## src/rtl/ysyx_23060236_clint_mh.sv

```systemverilog
// Multi-hart CLINT: prescaled mtime, per-hart mtimecmp/mtip and msip, AXI4-Lite-style MMIO port.
// Define YSYX_CLINT_MTIME_WR_EN to make mtime writable; otherwise mtime is read-only.
module ysyx_23060236_clint_mh #(
    parameter int unsigned NHART    = 1,
    parameter int unsigned MTIME_W  = 64,
    parameter int unsigned PRESCALE = 1
) (
    input  logic             clock,
    input  logic             reset,
    input  logic [31:0]      araddr,
    input  logic             arvalid,
    output logic             arready,
    output logic [31:0]      rdata,
    output logic [1:0]       rresp,
    output logic             rvalid,
    input  logic             rready,
    input  logic [31:0]      awaddr,
    input  logic             awvalid,
    output logic             awready,
    input  logic [31:0]      wdata,
    input  logic [3:0]       wstrb,
    input  logic             wvalid,
    output logic             wready,
    output logic [1:0]       bresp,
    output logic             bvalid,
    input  logic             bready,
    output logic [NHART-1:0] msip,
    output logic [NHART-1:0] mtip
);

    localparam int unsigned PW = (PRESCALE > 1) ? $clog2(PRESCALE) : 1;
    localparam logic [PW-1:0] PS_LAST = PW'(PRESCALE - 1);

    typedef enum logic { R_IDLE, R_RESP } rstate_t;
    typedef enum logic { W_IDLE, W_RESP } wstate_t;
    typedef enum logic [1:0] { A_NONE, A_MSIP, A_CMP, A_MTIME } akind_t;
    typedef struct packed {
        akind_t      kind;
        logic [11:0] idx;
        logic        hi;
    } adec_t;

    // a is byte address bits [15:2]
    function automatic adec_t decode(input logic [13:0] a);
        adec_t d;
        d.kind = A_NONE;
        d.idx  = '0;
        d.hi   = 1'b0;
        if (a[13:12] == 2'b00 && {20'b0, a[11:0]} < NHART) begin
            d.kind = A_MSIP;
            d.idx  = a[11:0];
        end else if (a[13:12] == 2'b01 && {21'b0, a[11:1]} < NHART) begin
            d.kind = A_CMP;
            d.idx  = {1'b0, a[11:1]};
            d.hi   = a[0];
        end else if (a[13:1] == 13'h17FF) begin
            d.kind = A_MTIME;
            d.hi   = a[0];
        end
        return d;
    endfunction

    function automatic logic [31:0] merge(input logic [31:0] old, input logic [31:0] nw,
                                          input logic [3:0] strb);
        logic [31:0] r;
        r = old;
        for (int unsigned b = 0; b < 4; b++)
            if (strb[b]) r[8*b +: 8] = nw[8*b +: 8];
        return r;
    endfunction

    rstate_t            r_state, r_next;
    wstate_t            w_state, w_next;
    logic [MTIME_W-1:0] mtime_q;
    logic [MTIME_W-1:0] cmp_q [NHART];
    logic [NHART-1:0]   msip_q, mtip_q;
    logic [PW-1:0]      ps_cnt;
    logic               tick, rd_fire, wr_fire, wr_ok, rd_err;
    adec_t              rd_dec, wr_dec;
    logic [63:0]        rd_wide, wr_old, wr_merged;
    logic [31:0]        rd_word, rdata_q;
    logic [1:0]         rresp_q, bresp_q;
    logic [MTIME_W-1:0] wr_val;
    logic               unused_addr_bits;

    assign unused_addr_bits = ^{araddr[31:16], araddr[1:0], awaddr[31:16], awaddr[1:0]};

    assign tick    = (ps_cnt == PS_LAST);
    assign rd_fire = (r_state == R_IDLE) && arvalid;
    assign wr_fire = (w_state == W_IDLE) && awvalid && wvalid;
    assign arready = (r_state == R_IDLE);
    assign rvalid  = (r_state == R_RESP);
    assign awready = wr_fire;
    assign wready  = wr_fire;
    assign bvalid  = (w_state == W_RESP);
    assign rdata   = rdata_q;
    assign rresp   = rresp_q;
    assign bresp   = bresp_q;
    assign msip    = msip_q;
    assign mtip    = mtip_q;

    always_comb begin
        r_next = r_state;
        case (r_state)
            R_IDLE: if (arvalid) r_next = R_RESP;
            R_RESP: if (rready)  r_next = R_IDLE;
        endcase
        w_next = w_state;
        case (w_state)
            W_IDLE: if (awvalid && wvalid) w_next = W_RESP;
            W_RESP: if (bready)            w_next = W_IDLE;
        endcase
    end

    // Every register is viewed as a zero-extended 64-bit pair of words so hi reads of narrow mtime give 0.
    always_comb begin
        rd_dec  = decode(araddr[15:2]);
        rd_wide = '0;
        rd_err  = 1'b0;
        case (rd_dec.kind)
            A_MSIP: begin
                for (int unsigned h = 0; h < NHART; h++)
                    if (32'(rd_dec.idx) == h) rd_wide = {63'b0, msip_q[h]};
            end
            A_CMP: begin
                for (int unsigned h = 0; h < NHART; h++)
                    if (32'(rd_dec.idx) == h) rd_wide = 64'(cmp_q[h]);
            end
            A_MTIME: rd_wide = 64'(mtime_q);
            default: rd_err = 1'b1;
        endcase
        rd_word = rd_dec.hi ? rd_wide[63:32] : rd_wide[31:0];
    end

    always_comb begin
        wr_dec = decode(awaddr[15:2]);
        wr_old = '0;
        if (wr_dec.kind == A_CMP) begin
            for (int unsigned h = 0; h < NHART; h++)
                if (32'(wr_dec.idx) == h) wr_old = 64'(cmp_q[h]);
        end else if (wr_dec.kind == A_MTIME) begin
            wr_old = 64'(mtime_q);
        end
        wr_merged = wr_old;
        if (wr_dec.hi) wr_merged[63:32] = merge(wr_old[63:32], wdata, wstrb);
        else           wr_merged[31:0]  = merge(wr_old[31:0], wdata, wstrb);
        wr_val = wr_merged[MTIME_W-1:0];
`ifdef YSYX_CLINT_MTIME_WR_EN
        wr_ok = (wr_dec.kind != A_NONE);
`else
        wr_ok = (wr_dec.kind == A_MSIP) || (wr_dec.kind == A_CMP);
`endif
    end

    always_ff @(posedge clock or negedge reset) begin
        if (!reset) begin
            r_state <= R_IDLE;
            w_state <= W_IDLE;
            rdata_q <= '0;
            rresp_q <= '0;
            bresp_q <= '0;
        end else begin
            r_state <= r_next;
            w_state <= w_next;
            if (rd_fire) begin
                rdata_q <= rd_word;
                rresp_q <= rd_err ? 2'b10 : 2'b00;
            end
            if (wr_fire) bresp_q <= wr_ok ? 2'b00 : 2'b10;
        end
    end

    always_ff @(posedge clock or negedge reset) begin
        if (!reset) begin
            ps_cnt  <= '0;
            mtime_q <= '0;
            msip_q  <= '0;
            mtip_q  <= '0;
            for (int unsigned h = 0; h < NHART; h++) cmp_q[h] <= '1;
        end else begin
            ps_cnt <= tick ? '0 : ps_cnt + PW'(1);
`ifdef YSYX_CLINT_MTIME_WR_EN
            if (wr_fire && wr_dec.kind == A_MTIME) mtime_q <= wr_val;
            else
`endif
            if (tick) mtime_q <= mtime_q + MTIME_W'(1);
            for (int unsigned h = 0; h < NHART; h++) begin
                if (wr_fire && wr_dec.kind == A_MSIP && 32'(wr_dec.idx) == h && wstrb[0])
                    msip_q[h] <= wdata[0];
                if (wr_fire && wr_dec.kind == A_CMP && 32'(wr_dec.idx) == h)
                    cmp_q[h] <= wr_val;
                mtip_q[h] <= (mtime_q >= cmp_q[h]);
            end
        end
    end

endmodule

```

## config.mk

```make
export PLATFORM = ihp-sg13g2
export DESIGN_NAME = ysyx_23060236_clint_mh
export DESIGN_NICKNAME = d
export VERILOG_FILES = /design/src/rtl/ysyx_23060236_clint_mh.sv
export SDC_FILE = /design/constraint.sdc
export NUM_CORES = 1
export LEC_CHECK = 0
export BUFFER_PORTS_ARGS = -buffer_cell sg13g2_buf_2
export CORE_AREA = 18 18 241 244
export CTS_CLUSTER_DIAMETER = 60
export DETAILED_ROUTE_END_ITERATION = 7
export DIE_AREA = 0 0 259 262
export GPL_ROUTABILITY_DRIVEN = 0
export GPL_TIMING_DRIVEN = 0
export HOLD_SLACK_MARGIN = 0.08
export SYNTH_ARGS = -nofsm -noshare
export SYNTH_HDL_FRONTEND = slang
export SYNTH_SLANG_ARGS = --single-unit
```

## constraint.sdc

```tcl
create_clock -name clock -period 2.3 [get_ports clock]
set_input_delay 0.23 -clock clock [delete_from_list [all_inputs] [get_ports clock]]
set_output_delay 0.23 -clock clock [all_outputs]
set_load 0.01 [all_outputs]
```

==> Implementation_results.wiki, run 1 <==
{| class="wikitable"
! Metric !! Value
|-
| Via-per-instance ratio || roughly 6.4
|-
| Highest-delay cell along the critical path || nor2b_2
|-
| Port Buf Inserts || 109
|-
| Critical setup path kind || reg2reg
|-
| Pin count of the biggest net entering global routing || 17
|-
| Number of remaining DRC errors || 0
|-
| Post-Route Skew || about 0.0091 ns
|-
| Crit path buffers/inverters || 4
|-
| Number of unique standard cell types used by synthesis || 39
|-
| Top Ports || 150
|-
| Number of failing setup endpoints in the final timing report || 0
|-
| Final HPWL from detailed placement || around 32,000 um
|-
| Count of H-tree levels built during CTS || 5
|-
| Number of nets in the final layout || approximately 1,400
|-
| Detailed-router iteration count before antenna repair || 5
|-
| Number of buffers inserted during clock tree synthesis || slightly below 50
|-
| CTS tree || done
|-
| Post-CTS setup repair buffer count || 0
|-
| Post-Syn Area per Cell || 16.3 um^2
|-
| Number of hold violations in the final report || 0
|-
| Status || complete, but fails checks
|-
| Leading cell type in the layout, fill and taps excluded || dfrbpq_1
|-
| Max-cap violation count || 0
|-
| Antenna violations before repair || 0
|-
| Violated checks || fanout limit
|-
| Maximum vdd drop || roughly 0.026 V
|-
| Cell at the root of the clock tree || buf_8
|-
| Wire length per cell after detailed routing || ~31 um
|-
| Worst slew margin relative to its limit || between 70% and 80%
|-
| Vias || roughly 8,400
|-
| Flip-flop and latch count after synthesis || between 150 and 200
|-
| Final antenna diode count || 0
|-
| Top cell family by delay on the critical path || simple AND/OR/NAND/NOR gates
|-
| Critical Path RT || approximately 2.5 ns
|-
| Via count of the first global-routing pass || roughly 8,600
|-
| Die Height || approximately 260 um
|-
| Slew of the pin with the lowest slew margin || approximately 0.52 ns
|-
| Number of warnings printed during yosys synthesis || 1
|-
| Multi-input logic area || around 7800 um^2
|-
| Category of the worst setup path capture point || flip-flop
|-
| Final global-route overflow total || 0
|-
| Most frequent cells in the layout || dfrbpq_1, o21ai_1, buf_1, nand2_1, buf_2
|-
| Data arrival time of the critical path || ~2.3 ns
|-
| Number of nets with antenna violations after routing || 0
|-
| Leakage power of the design || 1940 nW
|-
| Die outline width || between 200 and 300 um
|-
| Sequential Area || 8130 um^2
|-
| Area of the mapped netlist || roughly 17,000 um^2
|-
| Startpoint type of the worst setup path || flip-flop
|-
| Wire length of the first global-routing pass || 61,300 um
|-
| Initial core utilization || between 30% and 40%
|-
| Synth Flop Type || dfrbpq_1
|-
| Critical path's most frequent cell || buf_1
|-
| Ratio of total power to cell area || between 300 and 400 nW/um^2
|-
| Tcrit/Tclk final || between 90 and 100%
|-
| Final total negative setup slack || 0 ns
|-
| Clk buf depth || 3
|-
| Total count of max-transition violations in the final report || 0
|-
| Routed wire length || between 40,000 and 50,000 um
|-
| Overall routing resource usage || just under 8%
|-
| Max-fanout violation count || 1
|-
| Area of the core region || a little under 50,000 um^2
|-
| Highest Clock Rate || approximately 480 MHz
|-
| Setup WS post-layout || 0.228 ns
|-
| Final standard cell utilization of the core || 41.6%
|-
| Clock insertion delay at the later pin of the skew report || ~0.37 ns
|-
| Row cnt || 59
|-
| Number of well-tap cells placed || 0
|-
| Maximum fanout encountered on the critical timing path || 8
|-
| DRT iter0 DRCs || 476
|-
| Final critical-path required period || 2.07 ns
|-
| Worst min-delay path class || in2reg
|-
| Clk sinks || ~170
|-
| Unrepaired setup endpoints after global routing || no
|-
| Place WS || -0.162 ns
|-
| Sequential share of the synthesized area || a little under half
|-
| Total of fill cells in the finished design || slightly above 3,000
|-
| Critical Path, Cell by Cell || inv_1 > nand3_1 > buf_1 > nor3_2 > nor2b_2 > nand2_1 > buf_1 > buf_1 > o21ai_1
|-
| Maximum cell stage delay along the critical path || between 0.3 and 0.4 ns
|-
| Clock Pin Slew Worst Setup and Hold Paths || 0.03 ns
|-
| Syn-to-layout area delta || 20.8%
|-
| Total die area || about 68,000 um^2
|-
| Post-Syn Instances || 1,053
|-
| Fraction of layout cells with a size suffix above 1 || ~15%
|}
==> where the power goes <==
group	switching [mW]	internal [mW]	total, mW
clock	0.986	2.07	3.06
combinational	0.163	0.112	0.275
sequential	0.00370	3.91	3.92
==> path summary, 6_finish.rpt <==
kind | startpoint | end | cells past startpoint | slack, ns
setup reg to reg | bvalid$_DFF_PN0_ | cmp_q[20]$_DFFE_PN1P_ | 9 | 0.23
hold reg to reg | rdata[19]$_DFFE_PN0P_ | rdata[19]$_DFFE_PN0P_ | 2 | 0.28
min in group asynchronous | reset | rdata[17]$_DFFE_PN0P_ | 3 | 0.47
hold / removal | awaddr[14] | bresp[1]$_DFFE_PN0P_ | 4 | 0.13
setup / recovery | bvalid$_DFF_PN0_ | cmp_q[20]$_DFFE_PN1P_ | 9 | 0.23
max in group asynchronous | reset | cmp_q[29]$_DFFE_PN1P_ | 6 | 0.97
==> tightest hold or removal path, stage by stage <==
cell and delay [ns]:
buf_2 0.05, inv_1 0.05, a21oi_1 0.08, o21ai_1 0.06
==> stage by stage <==
step | total power, mW | area (um^2) | std cells | hold slack, ns
2_1_floorplan | 4.03 | 17100 | 1054 | 0.272
3_3_place_gp | 4.17 | 18100 | 1163 | 0.274
3_5_place_dp | 4.19 | 18600 | 1226 | 0.276
4_1_cts | 7.27 | 20700 | 1315 | 0.107
5_1_grt | 7.43 | 20700 | 1315 | 0.115
6_report | 7.25 | 20700 | 1315 | 0.133
==> logic make-up (layout without fill, tap and decap cells) <==
logic type,after synthesis,after routing,share of synthesized area [%]
buf+inv,135,396,7.24
compound gates,230,230,13.0
mux,30,30,3.19
xor+xnor,108,108,9.15
simple gates,383,383,19.9
other cells,1,2,0.0424
flops,166,166,47.5
==> cell usage after synthesis (2+ instances only) <==
cell | n | share of area (%)
dfrbpq_1 | 166 | 47
o21ai_1 | 160 | 8.5
nand2_1 | 149 | 6.3
buf_1 | 86 | 3.6
xnor2_1 | 80 | 6.8
a22oi_1 | 50 | 3.2
nand2b_1 | 34 | 1.8
nor2_1 | 34 | 1.4
nand3_1 | 32 | 1.7
mux2_1 | 29 | 3.1
xor2_1 | 28 | 2.4
inv_1 | 26 | 0.83
nor4_1 | 24 | 1.5
and2_1 | 23 | 1.2
nand4_1 | 21 | 1.3
or2_1 | 16 | 0.85
nor3_1 | 13 | 0.69
buf_8 | 10 | 1.4
a21oi_1 | 9 | 0.48
and4_1 | 9 | 0.76
a221oi_1 | 8 | 0.68
buf_2 | 8 | 0.42
and3_2 | 4 | 0.30
and4_2 | 4 | 0.38
a21o_1 | 3 | 0.22
and3_1 | 3 | 0.22
buf_16 | 3 | 0.79
nor2b_1 | 3 | 0.16
nor3_2 | 3 | 0.29
or3_1 | 3 | 0.22
buf_4 | 2 | 0.17
nand2_2 | 2 | 0.13
nor4_2 | 2 | 0.25
==> sequential cells by signal, summed over array words and instances, names as in the netlist <==
name and cells:
mtime_q 64, cmp_q 64, bvalid 1, rdata 32, rresp 1, msip 1
rvalid 1, bresp 1, mtip 1
==> repair_timing <==
item                                   in CTS  in global routing
endpoints found under the hold margin      67                  0
hold buffers                               34                  0
gates resized for setup                     0                  2
setup endpoints to repair                   0                 23
==> metal layers <==
layer   global-route usage, %  vias up  wire length, um
Metal5                      0        -                7
Metal4                  0.175        2             1410
Metal3                   13.4      259            18800
Metal2                   18.1     3862            20300
Metal1                      -     4263                -
==> cell type report <==
| type | count | share of cell area, % |
|---|---|---|
| Tie cell | 2 | 0.0702 |
| Inverter | 26 | 0.684 |
| Sequential cell | 166 | 39.3 |
| Multi-Input combinational cell | 751 | 37.5 |
| Timing Repair Buffer | 206 | 9.67 |
| Buffer | 109 | 5.31 |
| Clock buffer | 49 | 7.27 |
| Clock inverter | 6 | 0.158 |
(Power assumes the default switching activity.)
==> inputs of run 2 (changes only) <==
MAX_ROUTING_LAYER = Metal4   (was not set)
==> Implementation_results.wiki, run 2 (synthesis results as in run 1) <==
{| class="wikitable"
! Metric !! Value
|-
| Final total negative setup slack || 0 ns (unchanged)
|-
| Number of nets in the final layout || 1,418 (unchanged)
|-
| Number of failing setup endpoints in the final timing report || 0 (unchanged)
|-
| Wire length of the first global-routing pass || 61,400 um (+0.27%)
|-
| Max-fanout violation count || 1 (unchanged)
|-
| Die outline width || 259 um (unchanged)
|-
| Top Ports || 150 (unchanged)
|-
| Fraction of layout cells with a size suffix above 1 || 15.2% (-0.076 points)
|-
| Post-route Metal2 wirelength || 20,700 um (+2.3%)
|-
| Routed wire length || 40,600 um (+0.30%)
|-
| Pin count of the biggest net entering global routing || 17 (unchanged)
|-
| Reg2reg path depth || 9 (unchanged)
|-
| Maximum vdd drop || 0.0258 V (+0.12%)
|-
| CTS tree || done
|-
| Relative contribution of the clock network to total power || 42.2% (about the same)
|-
| Maximum cell stage delay along the critical path || 0.44 ns (+0.06 ns)
|-
| Vias || 8,330 (-0.67%)
|-
| Cell at the root of the clock tree || buf_8
|-
| Unrepaired setup endpoints after global routing || no
|-
| Number of hold violations in the final report || 0 (unchanged)
|-
| Sw Ratio || 15.9% (-0.023 points)
|-
| Clock Pin Slew Worst Setup and Hold Paths || 0.03 ns (about the same)
|-
| Die Height || 262 um (unchanged)
|-
| Post-route cell area || 20,700 um^2 (about the same)
|-
| Final HPWL from detailed placement || 31,900 um (unchanged)
|-
| Data arrival time of the critical path || 2.36 ns (+0.05 ns)
|-
| Status || complete, but fails checks
|-
| Port Buf Inserts || 109 (unchanged)
|-
| Clk buf depth || 3 (unchanged)
|-
| Clk sinks || 166 (unchanged)
|-
| Max-cap violation count || 0 (unchanged)
|-
| Final cell count without fillers || 1,315 (unchanged)
|-
| Leading cell type in the layout, fill and taps excluded || dfrbpq_1
|-
| Critical setup path kind || reg2reg
|-
| Number of nets with antenna violations after routing || 0 (unchanged)
|-
| Total die area || 67,900 um^2 (unchanged)
|-
| Top cell family by delay on the critical path || simple AND/OR/NAND/NOR gates
|-
| Slew of the pin with the lowest slew margin || 0.529 ns (+0.00838 ns)
|-
| Reg2Reg Launch Point || mtime_q[45]$_DFF_PN0_
|-
| Row cnt || 59 (unchanged)
|-
| Worst min-delay path class || in2reg
|-
| DRT iter0 DRCs || 455 (-4.4%)
|-
| Crit path launch || mtime_q[45]$_DFF_PN0_
|-
| Startpoint type of the worst setup path || flip-flop
|-
| Placed cell count || 1,226 (unchanged)
|-
| Power Internal || 6.10 mW (about the same)
|-
| Leakage power of the design || 1940 nW (about the same)
|-
| Overall routing resource usage || 10.8% (+3.0 points)
|-
| Crit path buffers/inverters || 2 (-2)
|-
| Maximum fanout encountered on the critical timing path || 8 (unchanged)
|-
| Syn-to-layout area delta || 20.7% (about the same)
|-
| Category of the worst setup path capture point || flip-flop
|-
| Total of fill cells in the finished design || 3,053 (unchanged)
|-
| Violated checks || fanout limit
|-
| Critical path's most frequent cell || nand3_1
|-
| Total count of max-transition violations in the final report || 0 (unchanged)
|-
| Detailed-router iteration count before antenna repair || 5 (unchanged)
|-
| Clock insertion delay at the later pin of the skew report || 0.37 ns (about the same)
|-
| Worst slew margin relative to its limit || 78.9% (-0.33 points)
|-
| Final antenna diode count || 0 (unchanged)
|-
| Post-layout total power || 7.25 mW (about the same)
|-
| Tcrit/Tclk final || 92.0% (+1.9 points)
|-
| Highest Clock Rate || 473 MHz (-2.1%)
|-
| Post-Route Skew || 0.00753 ns (-0.00152 ns)
|-
| Ratio of total power to cell area || 351 nW/um^2 (about the same)
|-
| Depth of the critical timing path with buffers and inverters included || 9 (unchanged)
|-
| Most frequent cells in the layout || dfrbpq_1, o21ai_1, buf_1, nand2_1, buf_2
|-
| Sequential share of power || 54.0% (about the same)
|-
| Critical Path, Cell by Cell || buf_8 > buf_1 > nand3_1 > nor4_1 > nand4_1 > nor4_2 > and2_1 > nand3_1 > xnor2_1
|-
| Number of well-tap cells placed || 0 (unchanged)
|-
| Number of buffers inserted during clock tree synthesis || 49 (unchanged)
|-
| Placed Area || 18,600 um^2 (unchanged)
|-
| Post-CTS setup repair buffer count || 0 (unchanged)
|-
| Antenna violations before repair || 0 (unchanged)
|-
| Final global-route overflow total || 0 (unchanged)
|-
| Area of the core region || 49,700 um^2 (unchanged)
|-
| Hold Crit Depth || 4 (unchanged)
|-
| Initial core utilization || 34.5% (unchanged)
|-
| Wire length per cell after detailed routing || 30.9 um (+0.30%)
|-
| Start point of the worst hold path || awaddr[14]
|-
| Critical Path RT || 2.55 ns (+0.02 ns)
|-
| Via-per-instance ratio || 6.33 (-0.67%)
|-
| Number of remaining DRC errors || 0 (unchanged)
|-
| DR WL Metal3 || 18,800 um (-0.35%)
|-
| Final critical-path required period || 2.12 ns (+0.0441 ns)
|-
| Via count of the first global-routing pass || 8,663 (+0.67%)
|-
| Final standard cell utilization of the core || 41.6% (about the same)
|-
| Sw Pwr || 1.15 mW (-0.17%)
|-
| Highest-delay cell along the critical path || nor4_1
|-
| Length of routed Metal4 wiring || 1140 um (-19%)
|-
| Gate power share || 3.8% (about the same)
|-
| Count of H-tree levels built during CTS || 5 (unchanged)
|}
[run 2: changes by cell type in the layout (fill, tap and decap cells not counted)]
cell,previous run,this run
nor4_1,23,24
nor4_2,3,2
[run 2: path summary, 6_finish.rpt]
path                                               to  slack, ns
worst max-delay path            mtime_q[61]$_DFF_PN0_       0.18
worst min-delay path             bresp[1]$_DFFE_PN0P_       0.14
worst max register to register  mtime_q[61]$_DFF_PN0_       0.18
worst min register to register  rdata[19]$_DFFE_PN0P_       0.28
max in group asynchronous       cmp_q[29]$_DFFE_PN1P_       0.97
min in group asynchronous       rdata[17]$_DFFE_PN0P_       0.46
[run 2: area by class of cell]
class	count	area (um^2)	area share (%)
multi-input cells	751	7750	37.5
flip-flops and latches	166	8130	39.3
tie cells	2	14.5	0.0702
clock buffers	49	1500	7.28
inverters	26	142	0.685
clock inverters	6	32.7	0.158
plain buffers	109	1100	5.31
repair buffers	206	2000	9.68
[run 2: power by group through the flow]
stage	sequential, mW	clock [mW]	combinational (mW)
finish	3.92	3.06	0.276
CTS	3.92	3.08	0.278
global placement	3.97	0	0.207
floorplan	3.95	0	0.0724
detailed placement	3.95	0	0.240
global route	3.92	3.21	0.301
[run 2: timing repair]
action / 4_1_cts / 5_1_grt
hold buffers: 34 / 0
endpoints found under the hold margin: 67 / 0
resized for setup: 0 / 1
endpoints found under the setup margin: 0 / 19
[run 2: through the flow]
stage	hold slack (ns)	setup slack [ns]
global placement	0.274	-0.319
finish	0.135	0.184
floorplan	0.272	0.672
CTS	0.107	0.0391
global route	0.117	0.000314
detailed placement	0.276	-0.162
[run 2: per-layer routing]
metal   part of all wire, %  global-route usage, %
Metal2                   51                   18.3
Metal3                   46                   13.4
Metal4                  2.8                 0.0751
Metal5                    0                      -
[run 2: tightest hold or removal path, delay by kind of cell]
kind / cells / cell delay [ns]
AOI/OAI and AO/OA: 2 / 0.14
buffers and inverters: 2 / 0.10
==> inputs of run 3 (changes only) <==
BUFFER_PORTS_ARGS = not set   (was -buffer_cell sg13g2_buf_2)
DONT_BUFFER_PORTS = 1   (was not set)
RECOVER_POWER = 50   (was not set)
==> Implementation_results.wiki, run 3 (synthesis results as in run 1) <==
{| class="wikitable"
! Metric !! Value
|-
| Die outline width || 259 um (unchanged)
|-
| Setup slack, reg-to-reg || 0.22 ns (+0.04 ns)
|-
| Pin count of the biggest net entering global routing || 167 (+150)
|-
| Syn-to-layout area delta || 13.6%
|-
| DRT iter0 DRCs || 447 (-1.8%)
|-
| Post-Route Skew || 0.00660 ns (-0.000933 ns)
|-
| Port Buf Inserts || 0 (-100%)
|-
| Final HPWL from detailed placement || 29,300 um (-8.1%)
|-
| Leakage power of the design || 2010 nW (+3.8%)
|-
| Reg2Reg Launch Point || mtime_q[45]$_DFF_PN0_
|-
| Total of fill cells in the finished design || 3,031 (-0.72%)
|-
| Place WS || -0.111 ns (+0.0511 ns)
|-
| Violated checks || hold timing, fanout limit
|-
| Overall routing resource usage || 10.1% (-0.64 points)
|-
| Total count of max-transition violations in the final report || 0 (unchanged)
|-
| Placed cell count || 1,089 (-11%)
|-
| Clock Pin Slew Worst Setup and Hold Paths || 0.03 ns (about the same)
|-
| Row cnt || 59 (unchanged)
|-
| Number of nets with antenna violations after routing || 0 (unchanged)
|-
| Highest Clock Rate || 481 MHz (+1.8%)
|-
| Hold Worst Slack || -0.00631 ns (-0.142 ns)
|-
| Startpoint type of the worst setup path || flip-flop
|-
| Die Height || 262 um (unchanged)
|-
| Number of hold violations in the final report || 5 (+5)
|-
| Clk sinks || 166 (unchanged)
|-
| Initial core utilization || 34.5% (unchanged)
|-
| Capture instance of the worst register-to-register path || mtime_q[61]$_DFF_PN0_
|-
| Post-layout total power || 7.14 mW (-1.6%)
|-
| Maximum cell stage delay along the critical path || 0.46 ns (+0.02 ns)
|-
| Detailed-router iteration count before antenna repair || 4 (-1)
|-
| Slew of the pin with the lowest slew margin || 0.503 ns (-0.0257 ns)
|-
| Area of the core region || 49,700 um^2 (unchanged)
|-
| Placed Area || 17,400 um^2 (-6.4%)
|-
| Worst slew margin relative to its limit || 79.9% (+1.0 points)
|-
| Highest-delay cell along the critical path || nor4_1
|-
| Cell at the root of the clock tree || buf_8
|-
| Post-route cell area || 19,500 um^2 (-5.9%)
|-
| Count of H-tree levels built during CTS || 5 (unchanged)
|-
| Routed wire length || 38,200 um (-5.9%)
|-
| Top Ports || 150 (unchanged)
|-
| Number of buffers inserted during clock tree synthesis || 49 (unchanged)
|-
| Via count of the first global-routing pass || 7,959 (-8.1%)
|-
| Final antenna diode count || 0 (unchanged)
|-
| Unrepaired setup endpoints after global routing || no
|-
| Category of the worst setup path capture point || flip-flop
|-
| Post-CTS setup repair buffer count || 0 (unchanged)
|-
| Max-fanout violation count || 1 (unchanged)
|-
| CTS tree || done
|-
| Wire length of the first global-routing pass || 57,600 um (-6.2%)
|-
| Wire length per cell after detailed routing || 32.4 um (+4.9%)
|-
| Reg2reg path depth || 9 (unchanged)
|-
| Status || complete, but fails checks
|-
| Number of well-tap cells placed || 0 (unchanged)
|-
| Critical Path RT || 2.55 ns (about the same)
|-
| Data arrival time of the critical path || 2.33 ns (-0.03 ns)
|-
| Antenna violations before repair || 0 (unchanged)
|-
| Via-per-instance ratio || 6.64 (+4.9%)
|-
| Total die area || 67,900 um^2 (unchanged)
|-
| Most frequent cells in the layout || dfrbpq_1, o21ai_1, nand2_1
|-
| Vias || 7,839 (-5.9%)
|-
| Setup WS post-layout || 0.221 ns (+0.0365 ns)
|-
| Final global-route overflow total || 0 (unchanged)
|-
| Tcrit/Tclk final || 90.4% (-1.6 points)
|-
| Maximum fanout encountered on the critical timing path || 8 (unchanged)
|-
| Final total negative setup slack || 0 ns (unchanged)
|-
| Critical Path, Cell by Cell || buf_8 > buf_1 > nand3_1 > nor4_1 > nand4_1 > nor4_2 > and2_1 > nand3_1 > xnor2_1
|-
| Critical path's most frequent cell || nand3_1
|-
| Clock insertion delay at the later pin of the skew report || 0.37 ns (about the same)
|-
| Clk buf depth || 3 (unchanged)
|-
| Maximum vdd drop || 0.00332 V (-87%)
|-
| Final cell count without fillers || 1,180 (-10%)
|-
| Final critical-path required period || 2.08 ns (-0.0365 ns)
|-
| Fraction of layout cells with a size suffix above 1 || 7.54% (-7.7 points)
|-
| Number of nets in the final layout || 1,283 (-9.5%)
|-
| Max-cap violation count || 0 (unchanged)
|-
| Number of remaining DRC errors || 0 (unchanged)
|-
| Ratio of total power to cell area || 367 nW/um^2 (+4.6%)
|-
| Worst min-delay path class || in2async
|-
| Leading cell type in the layout, fill and taps excluded || dfrbpq_1
|-
| Number of failing setup endpoints in the final timing report || 0 (unchanged)
|-
| Critical setup path kind || reg2reg
|}
run 3: through the flow:
step           hold WS, ns  utilization, %
6_report          -0.00631            39.2
5_1_grt              0.118            39.2
4_1_cts             0.0923            39.3
3_5_place_dp         0.304            35.0
3_3_place_gp         0.295            34.5
2_1_floorplan        0.272               -
run 3: worst max-delay path by stage:
stage	cells past startpoint	end	slack [ns]	from
floorplan	10	mtime_q[56]$_DFF_PN0_	0.67	mtime_q[1]$_DFF_PN0_
finish	9	mtime_q[61]$_DFF_PN0_	0.22	mtime_q[45]$_DFF_PN0_
detailed placement	8	cmp_q[22]$_DFFE_PN1P_	-0.11	awaddr[7]
global route	9	cmp_q[22]$_DFFE_PN1P_	0.02	bvalid$_DFF_PN0_
CTS	9	cmp_q[23]$_DFFE_PN1P_	0.20	bvalid$_DFF_PN0_
global placement	8	cmp_q[23]$_DFFE_PN1P_	0.005	awaddr[10]
run 3: layout make-up:
cell class / count / area, um^2 / area share [%]
clock buffer: 49 / 1500 / 7.73
clock inverter: 6 / 32.7 / 0.168
sequential: 166 / 8130 / 41.8
buffer: 109 / 1040 / 5.36
timing repair buffer: 71 / 842 / 4.33
multi-input combinational: 751 / 7750 / 39.8
tie: 2 / 14.5 / 0.0746
inverter: 26 / 142 / 0.727
run 3: what timing repair did:
item	CTS	global route
hold buffers	36	0
setup endpoints to repair	4	0
hold endpoints to repair	68	0
gates resized for setup	1	0
run 3: per-layer routing:
metal   vias to the layer above  wire length, um  track usage [%]
Metal4                        0             1130                0
Metal2                     3635            18900             17.1
Metal3                      214            18200             12.7
Metal1                     3990                -                -
Metal5                        -                0                -
run 3: report_power, final:
part,switching [mW],internal (mW)
clock network,0.970,2.07
registers,0.00773,3.91
logic,0.102,0.0704
total,1.08,6.05
run 3: critical path, delay by kind of cell, from the launching register on:
family | cells | cell delay (ns)
buf+inv | 2 | 0.24
flops | 1 | 0.18
simple gates | 6 | 1.42
xor+xnor | 1 | 0.10
